===== config.mk =====
export PLATFORM = ihp-sg13g2
export DESIGN_NAME = gate_controller
export DESIGN_NICKNAME = d
export VERILOG_FILES = /design/src/rtl/gate_controller.sv
export SDC_FILE = /design/constraint.sdc
export NUM_CORES = 1
export LEC_CHECK = 0
export BUFFER_PORTS_ARGS = -buffer_cell sg13g2_buf_2
export CORE_ASPECT_RATIO = 1.1
export CORE_MARGIN = 30
export CORE_UTILIZATION = 58
export CTS_CLUSTER_SIZE = 6
export DETAILED_ROUTE_END_ITERATION = 8
export GPL_TIMING_DRIVEN = 1
export PLACE_DENSITY = 0.9
export SLEW_MARGIN = 25
export SYNTH_ARGS = -nofsm -noshare
export SYNTH_HDL_FRONTEND = slang
export SYNTH_SLANG_ARGS = --single-unit

===== constraint.sdc =====
create_clock -name clk -period 1.3 [get_ports clk]
set_input_delay 0.065 -clock clk [delete_from_list [all_inputs] [get_ports clk]]
set_output_delay 0.065 -clock clk [all_outputs]
set_load 0.02 [all_outputs]

===== src/rtl/gate_controller.sv =====
`default_nettype none
// +----------------------------------------------------------------------------+
// | Module      : gate_controller                                              |
// | Description : Parking-garage gate controller. Synchronises and debounces   |
// |               the entry/exit loop detectors, runs an entry FSM (with       |
// |               garage-full denial) and an exit FSM, drives the barriers and |
// |               issues single-cycle car_in / car_out pulses that never       |
// |               overlap.                                                     |
// | Ports       : clk, rst (async, active-high)                                |
// |               entry_sensor, exit_sensor : raw detectors, async to clk      |
// |               parking_full              : garage full, sync to clk         |
// |               car_in, car_out           : 1-cycle event pulses             |
// |               entry_barrier, exit_barrier : 1 = barrier open               |
// |               entry_denied              : 1 = car waiting at full garage   |
// | Revision    : 1.0 - initial release                                        |
// +----------------------------------------------------------------------------+
module gate_controller #(
  parameter int DEBOUNCE_CYC = 4,   // 1..15
  parameter int HOLD_CYC     = 8    // 1..255
) (
  input  logic clk,
  input  logic rst,
  input  logic entry_sensor,
  input  logic exit_sensor,
  input  logic parking_full,
  output logic car_in,
  output logic car_out,
  output logic entry_barrier,
  output logic exit_barrier,
  output logic entry_denied
);

  localparam logic [3:0] c_DB_LAST   = 4'(DEBOUNCE_CYC - 1);
  localparam logic [7:0] c_HOLD_LAST = 8'(HOLD_CYC - 1);

  localparam logic [1:0] c_ST_IDLE = 2'd0;
  localparam logic [1:0] c_ST_DENY = 2'd1;
  localparam logic [1:0] c_ST_OPEN = 2'd2;
  localparam logic [1:0] c_ST_HOLD = 2'd3;

  // Bit 0 = entry channel, bit 1 = exit channel.
  logic [1:0] w_raw;
  logic [1:0] w_filt;
  logic [1:0] r_filt_d;

  assign w_raw = {exit_sensor, entry_sensor};

  // --------------------------------------------------------------------------
  // Per-sensor 2-flop synchroniser followed by a debounce filter. The filtered
  // level only flips after DEBOUNCE_CYC consecutive synchronised samples that
  // disagree with it; any agreeing sample restarts the count.
  // --------------------------------------------------------------------------
  generate
    for (genvar gi = 0; gi < 2; gi++) begin : g_sensor
      logic       r_sync1;
      logic       r_sync2;
      logic       r_level;
      logic [3:0] r_cnt;

      always_ff @(posedge clk or posedge rst) begin
        if (rst) begin
          r_sync1 <= 1'b0;
          r_sync2 <= 1'b0;
          r_level <= 1'b0;
          r_cnt   <= 4'd0;
        end else begin
          r_sync1 <= w_raw[gi];
          r_sync2 <= r_sync1;
          if (r_sync2 == r_level) begin
            r_cnt <= 4'd0;
          end else if (r_cnt == c_DB_LAST) begin
            r_level <= r_sync2;
            r_cnt   <= 4'd0;
          end else begin
            r_cnt <= r_cnt + 4'd1;
          end
        end
      end

      assign w_filt[gi] = r_level;
    end
  endgenerate

  // Edge detection on the filtered levels.
  logic w_ent_rise, w_ent_fall, w_ext_rise, w_ext_fall;
  assign w_ent_rise = w_filt[0] & ~r_filt_d[0];
  assign w_ent_fall = ~w_filt[0] & r_filt_d[0];
  assign w_ext_rise = w_filt[1] & ~r_filt_d[1];
  assign w_ext_fall = ~w_filt[1] & r_filt_d[1];

  // --------------------------------------------------------------------------
  // FSM state and hold counters
  // --------------------------------------------------------------------------
  logic [1:0] r_ent_state, w_ent_next;
  logic [1:0] r_ext_state, w_ext_next;
  logic [7:0] r_ent_hold, r_ext_hold;
  logic       w_in_req, w_out_req;
  logic       r_pend;

  // Entry FSM. parking_full is only looked at when leaving IDLE; a rising edge
  // during HOLD reopens without a new full check (that car was already
  // admitted behind the previous one while the barrier was still up).
  always_comb begin
    w_ent_next = r_ent_state;
    w_in_req   = 1'b0;
    case (r_ent_state)
      c_ST_IDLE: begin
        if (w_ent_rise) w_ent_next = parking_full ? c_ST_DENY : c_ST_OPEN;
      end
      c_ST_DENY: begin
        if (w_ent_fall) w_ent_next = c_ST_IDLE;
      end
      c_ST_OPEN: begin
        if (w_ent_fall) begin
          w_ent_next = c_ST_HOLD;
          w_in_req   = 1'b1;
        end
      end
      c_ST_HOLD: begin
        if (w_ent_rise)                      w_ent_next = c_ST_OPEN;
        else if (r_ent_hold == c_HOLD_LAST)  w_ent_next = c_ST_IDLE;
      end
      default: w_ent_next = c_ST_IDLE;
    endcase
  end

  // Exit FSM: same shape, no full check, DENY never entered.
  always_comb begin
    w_ext_next = r_ext_state;
    w_out_req  = 1'b0;
    case (r_ext_state)
      c_ST_IDLE: begin
        if (w_ext_rise) w_ext_next = c_ST_OPEN;
      end
      c_ST_OPEN: begin
        if (w_ext_fall) begin
          w_ext_next = c_ST_HOLD;
          w_out_req  = 1'b1;
        end
      end
      c_ST_HOLD: begin
        if (w_ext_rise)                      w_ext_next = c_ST_OPEN;
        else if (r_ext_hold == c_HOLD_LAST)  w_ext_next = c_ST_IDLE;
      end
      default: w_ext_next = c_ST_IDLE;
    endcase
  end

  // Outputs are registered from the next state so they change on the same
  // edge as the state itself.
  always_ff @(posedge clk or posedge rst) begin
    if (rst) begin
      r_filt_d      <= 2'b00;
      r_ent_state   <= c_ST_IDLE;
      r_ext_state   <= c_ST_IDLE;
      r_ent_hold    <= 8'd0;
      r_ext_hold    <= 8'd0;
      entry_barrier <= 1'b0;
      exit_barrier  <= 1'b0;
      entry_denied  <= 1'b0;
      car_in        <= 1'b0;
      car_out       <= 1'b0;
      r_pend        <= 1'b0;
    end else begin
      r_filt_d    <= w_filt;
      r_ent_state <= w_ent_next;
      r_ext_state <= w_ext_next;

      // Counters run only while in HOLD; they are zero on every HOLD entry.
      r_ent_hold <= (r_ent_state == c_ST_HOLD) ? r_ent_hold + 8'd1 : 8'd0;
      r_ext_hold <= (r_ext_state == c_ST_HOLD) ? r_ext_hold + 8'd1 : 8'd0;

      entry_barrier <= (w_ent_next == c_ST_OPEN) || (w_ent_next == c_ST_HOLD);
      exit_barrier  <= (w_ext_next == c_ST_OPEN) || (w_ext_next == c_ST_HOLD);
      entry_denied  <= (w_ent_next == c_ST_DENY);

      // car_in wins a collision; car_out is parked in r_pend for one cycle.
      car_in <= w_in_req;
      if (w_in_req) begin
        car_out <= 1'b0;
        r_pend  <= r_pend | w_out_req;
      end else begin
        car_out <= r_pend | w_out_req;
        r_pend  <= r_pend & w_out_req;
      end
    end
  end

endmodule
`default_nettype wire


* Word-level counts from Yosys, hierarchy flattened
Index checks and enable logic that the tools add are counted.
** Storage, ports and cells
- Register bits after elaboration :: 42
- Input port bits :: 5
- Output and inout port bits :: 5
** Cells by class
- Add/subtract/negate cells :: 4
- Equal/unequal tests :: 16
- Mux-type cells :: 24
- Bitwise gates (word level) :: 12
- Reductions and logical operators :: 6
** Operator list (number)
- 2-bit 2-to-1 mux :: 10
- 8-bit by 1-bit adder with 8-bit output, second input constant :: 2
- 2-bit == test, second input constant :: 8
- 8-bit by 3-bit == test with 1-bit output, second input constant :: 2
- 4-bit 2-to-1 mux :: 4
- 8-bit 2-to-1 mux :: 2
- 4-bit by 1-bit adder with 4-bit output, second input constant :: 2
- 4-bit by 2-bit == test with 1-bit output, second input constant :: 2
- 2-bit one-hot mux with 4 select lines :: 1
- 1-bit 2-to-1 mux :: 6
- 1-bit NOT :: 6
- 2-bit one-hot mux with 3 select lines :: 1
- 1-bit bitwise AND :: 5
- 2-bit by 1-bit == test with 1-bit output, second input constant :: 2
- 2-bit logical NOT :: 2
- 2-bit AND reduction :: 2
- 1-bit == test :: 2
- 1-bit logical OR :: 2
- 1-bit OR :: 1

* Logic depth before layout (Yosys ltp)
Gate-level depths: netlist of run 1.
- Depth after elaboration :: 6
- Gate-level depth with buffers :: 4

* Worst setup path after synthesis of run 1
Ideal clock, no wire load.
- Path type :: register -> register
- From :: register r_ent_hold[0]
- To :: register r_ent_hold[7]
- Setup time :: 0.125 ns
- Data arrival time :: 0.699 ns
- Required time :: 1.175 ns
- Slack :: 0.476 ns
- Cell stages (with the launch flop) :: 5
- Path buffers :: 0
- Path through :: dfrbpq_1 and4_2 nand4_1 xor2_1 nor2_1
** On the way
- Longest elaborated chain between the ends :: 2
** Ends and longest elaborated chain
- from (decl) :: RTL line 96 : logic [7:0] r_ent_hold, r_ext_hold;
- from (signal assigned) :: RTL line 170 : r_ent_hold <= (r_ent_state == c_ST_HOLD) ? r_ent_hold + 8'd1 : 8'd0;
- 8-bit by 1-bit adder with 8-bit output :: RTL line 170
- 8-bit 2-to-1 mux :: RTL line 170
Every way passes these cells.
A chain may end at the register's enable or synchronous reset.

* Worst setup path in the final report of run 1
Ends and elaborated chain as after synthesis.

==> results of run 1 <==
layout by cell type (no fill, tap or decap), drive strengths merged:
| master | synthesis | layout |
|---|---|---|
| and4 | 1 | 1 |
| inv | 8 | 8 |
| a21oi | 6 | 6 |
| or3 | 1 | 1 |
| nor2b | 2 | 2 |
| nand3 | 6 | 6 |
| and3 | 2 | 2 |
| mux2 | 4 | 4 |
| nand2b | 3 | 3 |
| buf | 0 | 24 |
| nand2 | 11 | 11 |
| xnor2 | 11 | 11 |
| dfrbpq | 40 | 40 |
| xor2 | 9 | 9 |
| nor3 | 5 | 5 |
| nor2 | 26 | 26 |
| nor4 | 1 | 1 |
| o21ai | 6 | 6 |
| or4 | 2 | 2 |
| nand4 | 3 | 3 |
| dlygate4sd3 | 0 | 2 |
| and2 | 3 | 3 |
synthesized netlist by cell type:
master	count	area share
nand2_1	11	0.026
or3_1	1	0.0042
nand3_1	6	0.018
and4_2	1	0.0054
dfrbpq_1	40	0.64
nor4_1	1	0.0036
inv_1	8	0.014
nor3_1	5	0.015
nor2b_1	2	0.0060
or4_1	2	0.0095
xnor2_1	11	0.052
and3_1	2	0.0083
nand2b_1	3	0.0089
xor2_1	9	0.043
nor2_1	26	0.062
mux2_1	4	0.024
nand4_1	3	0.011
o21ai_1	6	0.018
and2_1	3	0.0089
a21oi_1	6	0.018
power by group through the flow:
stage	registers [W]	clock network (W)	logic, W
after global placement	0.00213	0	0.000381
after floorplan	0.00212	0	0.000306
after global routing	0.00216	0.000551	0.000456
after detailed placement	0.00215	0	0.000409
after CTS	0.00213	0.000523	0.000419
final	0.00213	0.000510	0.000412
layer usage:
layer   part of all wire  vias up
Metal1                 -      583
Metal2              0.57      515
Metal3              0.37       46
Metal4             0.060        0
Metal5                 0        -
flip-flops by register name, indices dropped and copies added (netlist names), 2 cells and up:
signal	cells
g_sensor.r_level	2
r_ext_hold	8
g_sensor.r_sync2	2
r_ent_hold	8
r_filt_d	2
g_sensor.r_sync1	2
r_ent_state	2
g_sensor.r_cnt	8
worst max-delay path: stages, from the launching register on:
cell and delay, ps:
dfrbpq_1 230, and4_2 230, nand4_1 170, xor2_1 140
nor2_1 80
cell type report:
type / count / area, µm² / share of cell area
flip-flops and latches: 40 / 1960 / 0.588
clock buffers: 9 / 131 / 0.0392
repair buffers: 17 / 160 / 0.0479
multi-input cells: 102 / 1040 / 0.312
inverters: 8 / 43.5 / 0.0131
path summary, 6_finish.rpt:
| path | start | to | slack, ps | cells past startpoint |
|---|---|---|---|---|
| max reg2reg | r_ent_hold[0] | r_ent_hold[7] | 320 | 4 |
| max in group asynchronous | rst | g_sensor[1].r_cnt[0] | 730 | 4 |
| min | parking_full | r_ent_state[1] | 100 | 4 |
| max | r_ent_hold[0] | r_ent_hold[7] | 320 | 4 |
| min in group asynchronous | rst | g_sensor[0].r_level | 140 | 2 |
| min reg2reg | g_sensor[1].r_sync1 | g_sensor[1].r_sync2 | 190 | 0 |
through the flow:
step / setup WS [ps] / hold WS, ps / area [µm²] / total power, W / utilization
finish: 324 / 101 / 3330 / 0.00305 / 0.642
global route: 295 / 121 / 3330 / 0.00316 / 0.642
CTS: 329 / 93.0 / 3330 / 0.00308 / 0.642
detailed placement: 329 / 157 / 3170 / 0.00256 / 0.611
global placement: 459 / 156 / 3170 / 0.00251 / 0.611
floorplan: 331 / 97.2 / 3040 / 0.00243 / -
what timing repair did:
| action | in CTS | in global routing |
|---|---|---|
| endpoints found under the hold margin | 2 | 0 |
| hold buffers | 2 | 0 |
| setup endpoints to repair | 0 | 0 |
kinds of logic after synthesis:
kind of cell / Yosys count / share of synthesized area
and+or+nand+nor: 66 / 0.187
DFF: 40 / 0.644
xor gates and xnor gates: 20 / 0.0954
AOI/OAI and AO/OA: 12 / 0.0358
buffers and inverters: 8 / 0.0143
muxes: 4 / 0.0239
==> results.toml, run 1 <==
[sta]
fmax_mhz = 1020
tightestPinTransition_ps = 283
finalSetupViolCount = 0
fin_tns_setup_ps = 0
drv_fanout = 0
maxSlewHeadroom = 0.887
hold_viol = 0
min_period_over_period = 0.751
fin_skew_ps = 6.22
period_minus_slack_ps = 976
rsz0062_at_grt = "no"
slew_violations = 0

[run]
drv_cap = 0

[synth]
yosys_warnings = 1
synth-seq-cells = 40
syn_nets = 155
netlist_instances = 150
avgSynthCellArea_um2 = 20.3
yosysSeqAreaShare = 0.644
synthDistinctLibCells = 20
synth.cell_area_mm2 = 0.00304

[power_and_ir_drop]
p_leak_nw = 138
p_int_w = 0.00243
power_density_mw_per_mm2 = 916
p_clk_frac = 0.167
switching_share = 0.205
pwr-share-comb = 0.135
switchingPower_w = 0.000625
ir_drop_mv = 6.73
seqPwrFrac = 0.698

[placement]
hpwlAfterDp_um = 3290
dpl.cell_count = 165
gp_congestion = 0.483
portBuffers = 9

[floorplan]
rows = 20
die_h_um = 136
start_util = 0.586
top_level_ports = 10
dieArea_mm2 = 0.0175
fp.coreArea_mm2 = 0.00519
num_tap_cells = 0
die_w_um = 129

[cells_and_area]
num-fill-cells = 229
antennaDiodeCount = 0
drive_gt1_frac = 0.114
layoutNonFillerInstCount = 176
final_nets = 183
syn_to_final_growth_pct = 9.54

[global_routing]
grt_busiest_layer = "Metal2"
grt_overflow = 0
use_metal2 = 0.104
antenna_found_initial = 0
gr-usage-metal4 = 0.00244
grt_util_all_layers = 0.0362
metal3_usage = 0.0458
grt_pass1_wl_um = 6900
grt_max_degree = 9
grt_pass1_vias = 1135

[drt]
vias_per_cell = 6.50
metal4_length_um = 262
first_pass_iters = 4
wl_metal3_um = 1620
drc = 0
wl_per_cell_um = 24.6
antenna_left = 0
drt_iter0_markers = 85
wl_metal2_um = 2460
vias = 1144
totalWireLength_um = 4340

[cts]
numCtsBuffers = 9
cts.path.max_buffers = 2
cts_htree_levels = 3
clock-sinks = 40
clockRootBuffer = "buf_4"
cts_tree = "built"
clk_pin_slew_ps = 40
ctsResizeCount = 0
clock_latency_ps = 220
postCtsSetupRepairBufs = 0

[critical_path]
worstPathRequired_ps = 1380
start_kind = "register"
cp_data_arrival_time_ps = 1060
worstSetupEndpointType = "register"
crit_fanout = 5
crit_type = "register to register"

[outcome]
outcome = "completed"

[min_path]
hold_class = "input pin to register"
(Power assumes the default switching activity.)
==> run 2: changes to the inputs <==
--- a/config.mk
+++ b/config.mk
@@ -5,6 +5,7 @@
 export SDC_FILE = /design/constraint.sdc
 export NUM_CORES = 1
 export LEC_CHECK = 0
+export ABC_AREA = 1
 export BUFFER_PORTS_ARGS = -buffer_cell sg13g2_buf_2
 export CORE_ASPECT_RATIO = 1.1
 export CORE_MARGIN = 30
==> constraint.sdc (replaced) <==
create_clock -name clk -period 1 [get_ports clk]
set_input_delay 0.05 -clock clk [delete_from_list [all_inputs] [get_ports clk]]
set_output_delay 0.05 -clock clk [all_outputs]
set_load 0.02 [all_outputs]
==> run 2 against run 1 <==
Count of clock-buffer cells in the layout stayed put. Global-route usage is essentially flat. Utilization grew 1.0 points. Sequential share of layout area fell by 0.91 points. Largest cell class unchanged.
==> results.toml, run 2 <==
[cts]
clockRootBuffer = "buf_4"
cts.path.max_buffers = 2
clock_latency_ps = 220
postCtsSetupRepairBufs = 0
cts_htree_levels = 3
clk_pin_slew_ps = 40
clock-sinks = 40
numCtsBuffers = 9
cts_tree = "built"

[sta]
period_minus_slack_ps = 895
fin_tns_setup_ps = 0
rsz0062_at_grt = "no"
min_period_over_period = 0.895
drv_fanout = 0
fmax_mhz = 1120
slew_violations = 0
fin_skew_ps = 5.32
finalSetupViolCount = 0
tightestPinTransition_ps = 322
hold_viol = 0
maxSlewHeadroom = 0.872

[synth]
syn_nets = 176
synthDistinctLibCells = 23
synth_xor_area_frac = 0.00954
netlist_top_cells_area = "dfrbpq_1 64%, nor2_1 8.3%, nor3_1 5.7%, nand2_1 4.1%, inv_1 3.6%"
yosysMostFrequentCell = "dfrbpq_1"
avgSynthCellArea_um2 = 17.8
yosys_warnings = 1
yosysTopAreaCellShare = 0.644
synthSimpleGateAreaFrac = 0.262
yosysSeqAreaShare = 0.644
synth_compound_area_frac = 0.0381
synth_common_cells = "40 x dfrbpq_1, 35 x nor2_1, 20 x inv_1"
synth-seq-cells = 40
synth_comb_area_leader = "simple AND/OR/NAND/NOR gates"
synth.cell_area_mm2 = 0.00304
yosys.area.top_type = "dfrbpq_1"
netlist_instances = 171
synth_mux_area_frac = 0.00596
synth_ff_type = "dfrbpq_1"

[floorplan]
start_util = 0.586
top_level_ports = 10
rows = 20
die_w_um = 129
dieArea_mm2 = 0.0175
num_tap_cells = 0
die_h_um = 136
fp.coreArea_mm2 = 0.00519

[cells_and_area]
reg_top3 = "g_sensor.r_cnt (8), r_ent_hold (8), r_ext_hold (8)"
syn_to_final_growth_pct = 11.3
mostFrequentLayoutCells = "40 x dfrbpq_1, 35 x nor2_1, 20 x inv_1"
antennaDiodeCount = 0
final_common_cell = "dfrbpq_1"
final_area_mm2 = 0.00339
layoutNonFillerInstCount = 199
drive_gt1_frac = 0.171
final_nets = 206

[global_routing]
grt_pass1_wl_um = 6770
grt_overflow = 0
grt_util_all_layers = 0.0360
grt_max_degree = 9
grt_pass1_vias = 1172
antenna_found_initial = 0

[drt]
totalWireLength_um = 4240
wl_per_cell_um = 21.3
drt_iter0_markers = 84
vias_per_cell = 6.01
antenna_left = 0
first_pass_iters = 4
drc = 0
vias = 1195

[power_and_ir_drop]
p_leak_nw = 132
ir_drop_mv = 6.21
power_density_mw_per_mm2 = 1190

[critical_path]
worstPathRequired_ps = 1100
path_common_cell = "nand2_2"
worstSetupEndpointType = "register"
slowest_delay_ps = 210
path_cells = "nand3_1 > nor3_2 > nand2_2 > nor2b_2 > nand2_2 > nand2b_2 > nor2_2"
cp_data_arrival_time_ps = 1000
start_kind = "register"
crit_fanout = 4
critical-path-slowest-cell = "dfrbpq_1"
crit_type = "register to register"

[min_path]
hold_class = "input pin to register"

[placement]
portBuffers = 9
dpl.cell_count = 188
gp_congestion = 0.478
placed_cell_area_mm2 = 0.00322
hpwlAfterDp_um = 3250

[outcome]
outcome = "completed"

[run]
drv_cap = 0
## run 2: per-layer routing
layer   part of all wire  routed length, µm  vias to the layer above  track usage
Metal5                 0                  0                        -            0
Metal4             0.035                147                        0      0.00406
Metal3              0.38               1630                       27       0.0477
Metal2              0.58               2460                      526       0.0991
Metal1                 -                  -                      642            -
## run 2: stage by stage
step | util | setup slack (ps) | hold slack, ps | power [W]
CTS | 0.652 | 114 | 111 | 0.00405
finish | 0.652 | 105 | 125 | 0.00402
detailed placement | 0.621 | 127 | 142 | 0.00338
global route | 0.652 | 6.29 | 129 | 0.00420
floorplan | - | 45.7 | 82.2 | 0.00317
global placement | 0.621 | 166 | 141 | 0.00329
## run 2: cells by family (layout without fill, tap and decap cells)
logic type,count (synthesis),after routing
compound gates,12,12
xor+xnor,2,2
buf+inv,22,50
flops,40,40
mux,1,1
simple gates,94,94
## run 2: worst max-delay path: cells and delay by family, from the launching register on
family | cells | cell delay, ps
AND/OR/NAND/NOR | 7 | 580
flip-flops | 1 | 210
## run 2: layout make-up
type / instances / area (µm²)
Fill cell: 240 / 1800
Clock buffer: 9 / 131
Sequential cell: 40 / 1960
Multi-Input combinational cell: 109 / 960
Inverter: 22 / 123
Timing Repair Buffer: 19 / 212
## run 2: repair_timing
item,in CTS,in global routing
hold buffers,2,0
endpoints found under the hold margin,2,0
resized for setup,0,0
## run 2: power breakdown
| part | internal [W] | total, W | switching (W) |
|---|---|---|---|
| clock | 0.000329 | 0.000660 | 0.000331 |
| combinational | 0.000243 | 0.000616 | 0.000373 |
| sequential | 0.00260 | 0.00275 | 0.000148 |
## run 2: final timing paths
check                      cells after the start  slack, ps             endpoint                 from
hold / removal                                 5        130         entry_denied         parking_full
min in group asynchronous                      2        200  g_sensor[1].r_sync2                  rst
setup reg to reg                               7        110        r_ext_hold[7]        r_ext_hold[0]
setup / recovery                               7        110        r_ext_hold[7]        r_ext_hold[0]
max in group asynchronous                      3        560        r_ent_hold[0]                  rst
hold reg to reg                                0        200  g_sensor[1].r_sync2  g_sensor[1].r_sync1
==> run 3: changes to the inputs <==
--- a/config.mk
+++ b/config.mk
@@ -5,7 +5,6 @@
 export SDC_FILE = /design/constraint.sdc
 export NUM_CORES = 1
 export LEC_CHECK = 0
-export ABC_AREA = 1
 export BUFFER_PORTS_ARGS = -buffer_cell sg13g2_buf_2
 export CORE_ASPECT_RATIO = 1.1
 export CORE_MARGIN = 30
==> run 3 against run 2 <==
Clock power down 2%. Sequential share of layout area up 0.75 points. Die area unchanged. First-iteration DRC count down 39%. Count of clock-buffer cells in the layout unchanged. Wire length about the same. Power down 1.0%. Non-clock buffer count down 2. Register-to-register slack about the same. Largest cell class unchanged.
==> results.toml, run 3 (same netlist as run 1, synthesis figures left out) <==
[cts]
cts_tree = "built"
cts.path.max_buffers = 2
cts_htree_levels = 3
clock-sinks = 40
numCtsBuffers = 9
clockRootBuffer = "buf_4"
clk_pin_slew_ps = 40
clock_latency_ps = 210

[cells_and_area]
drive_gt1_frac = 0.125
num-fill-cells = 229
mostFrequentLayoutCells = "40 x dfrbpq_1, 26 x nor2_1, 11 x nand2_1, 11 x xnor2_1, 11 x buf_2"
final_common_cell = "dfrbpq_1"
layoutNonFillerInstCount = 176
final_area_mm2 = 0.00334
syn_to_final_growth_pct = 9.84
antennaDiodeCount = 0
reg_top3 = "g_sensor.r_cnt (8), r_ent_hold (8), r_ext_hold (8)"
final_nets = 183

[placement]
hpwlAfterDp_um = 3200
dp_slack_ps = 77.1
portBuffers = 9
placed_cell_area_mm2 = 0.00317
dpl.cell_count = 165
gp_congestion = 0.484

[critical_path]
slowest_delay_ps = 240
r2r_slack_ps = 90
worstPathRequired_ps = 1080
endpoint = "r_ext_hold[6]"
start_kind = "register"
critical-path-top-delay-family = "simple AND/OR/NAND/NOR gates"
critical_path_buf_inv_count = 0
r2r_end = "r_ext_hold[6]"
path_cells = "and3_1 > nand4_1 > xnor2_1 > nor2_1"
timing.rr.start = "r_ext_hold[0]"
path_depth = 4
crit_fanout = 5
critPathLaunch = "r_ext_hold[0]"
crit_type = "register to register"
cp_data_arrival_time_ps = 990
reg2reg_depth = 4
worstSetupEndpointType = "register"
critical-path-slowest-cell = "dfrbpq_1"

[sta]
fmax_mhz = 1100
hold_viol = 0
worst_slack_ps = 91.2
drv_fanout = 0
fin_tns_setup_ps = 0
maxSlewHeadroom = 0.915
fin_skew_ps = 2.08
min_period_over_period = 0.909
period_minus_slack_ps = 909
finalSetupViolCount = 0
tightestPinTransition_ps = 212
slew_violations = 0
rsz0062_at_grt = "no"

[drt]
vias_per_cell = 6.49
first_pass_iters = 4
vias = 1142
totalWireLength_um = 4240
antenna_left = 0
drc = 0
drt_iter0_markers = 51
wl_per_cell_um = 24.1

[floorplan]
dieArea_mm2 = 0.0175
start_util = 0.586
die_w_um = 129
num_tap_cells = 0
top_level_ports = 10
rows = 20
die_h_um = 136
fp.coreArea_mm2 = 0.00519

[power_and_ir_drop]
power_density_mw_per_mm2 = 1190
p_leak_nw = 136
total_power_w = 0.00398
ir_drop_mv = 6.57

[outcome]
outcome = "completed"

[global_routing]
grt_max_degree = 9
antenna_found_initial = 0
grt_pass1_wl_um = 6880
grt_pass1_vias = 1130
grt_overflow = 0
grt_util_all_layers = 0.0361

[min_path]
hold_class = "input pin to register"

[run]
drv_cap = 0
[run 3: changes by cell type in the layout (fill, tap and decap cells not counted), moves of 3 or more]
cell / change
o21ai_1: +3
xor2_1: +9
nor3_1: -15
inv_1: -12
nor2_1: -9
nor2b_2: -3
nand2_1: -6
mux2_1: +3
nand2_2: -4
xnor2_1: +9
[run 3: what timing repair did]
item | CTS | global route
endpoints found under the setup margin | 0 | 1
hold endpoints to repair | 2 | 0
gates resized for setup | 0 | 1
setup buffers | 0 | 0
hold buffers | 2 | 0
[run 3: routing by layer]
| layer | routed length [µm] | track usage |
|---|---|---|
| Metal5 | 0 | 0 |
| Metal4 | 86 | 0 |
| Metal3 | 1700 | 0.0494 |
| Metal2 | 2450 | 0.101 |
[run 3: worst min-delay path by stage]
stage                  from             endpoint  cells after the start
5_1_grt        parking_full       r_ent_state[1]                      4
4_1_cts        parking_full       r_ent_state[1]                      4
3_5_place_dp    exit_sensor  g_sensor[1].r_sync1                      1
6_report       parking_full       r_ent_state[1]                      4
3_3_place_gp    exit_sensor  g_sensor[1].r_sync1                      1
2_1_floorplan  entry_sensor  g_sensor[0].r_sync1                      0
[run 3: through the flow]
step,utilization,hold WS (ps)
CTS,0.643,63.3
finish,0.644,81.8
detailed placement,0.611,141
global placement,0.611,141
floorplan,-,82.2
global route,0.644,63.9
[run 3: cell type report]
cell class / instances / area [µm²] / area share
timing repair buffer: 17 / 161 / 0.0483
multi-input combinational: 102 / 1050 / 0.313
inverter: 8 / 43.5 / 0.0130
clock buffer: 9 / 131 / 0.0391
sequential: 40 / 1960 / 0.586
[run 3: where the power goes]
part	internal, W	switching, W
sequential	0.00257	0.000213
clock	0.000329	0.000320
combinational	0.000260	0.000288
[run 3: worst register-to-register path, delay by kind of cell (launching register included)]
family                    cells  stage delay [ps]
and+or+nand+nor               3              410
DFF                           1              240
xor gates and xnor gates      1              130
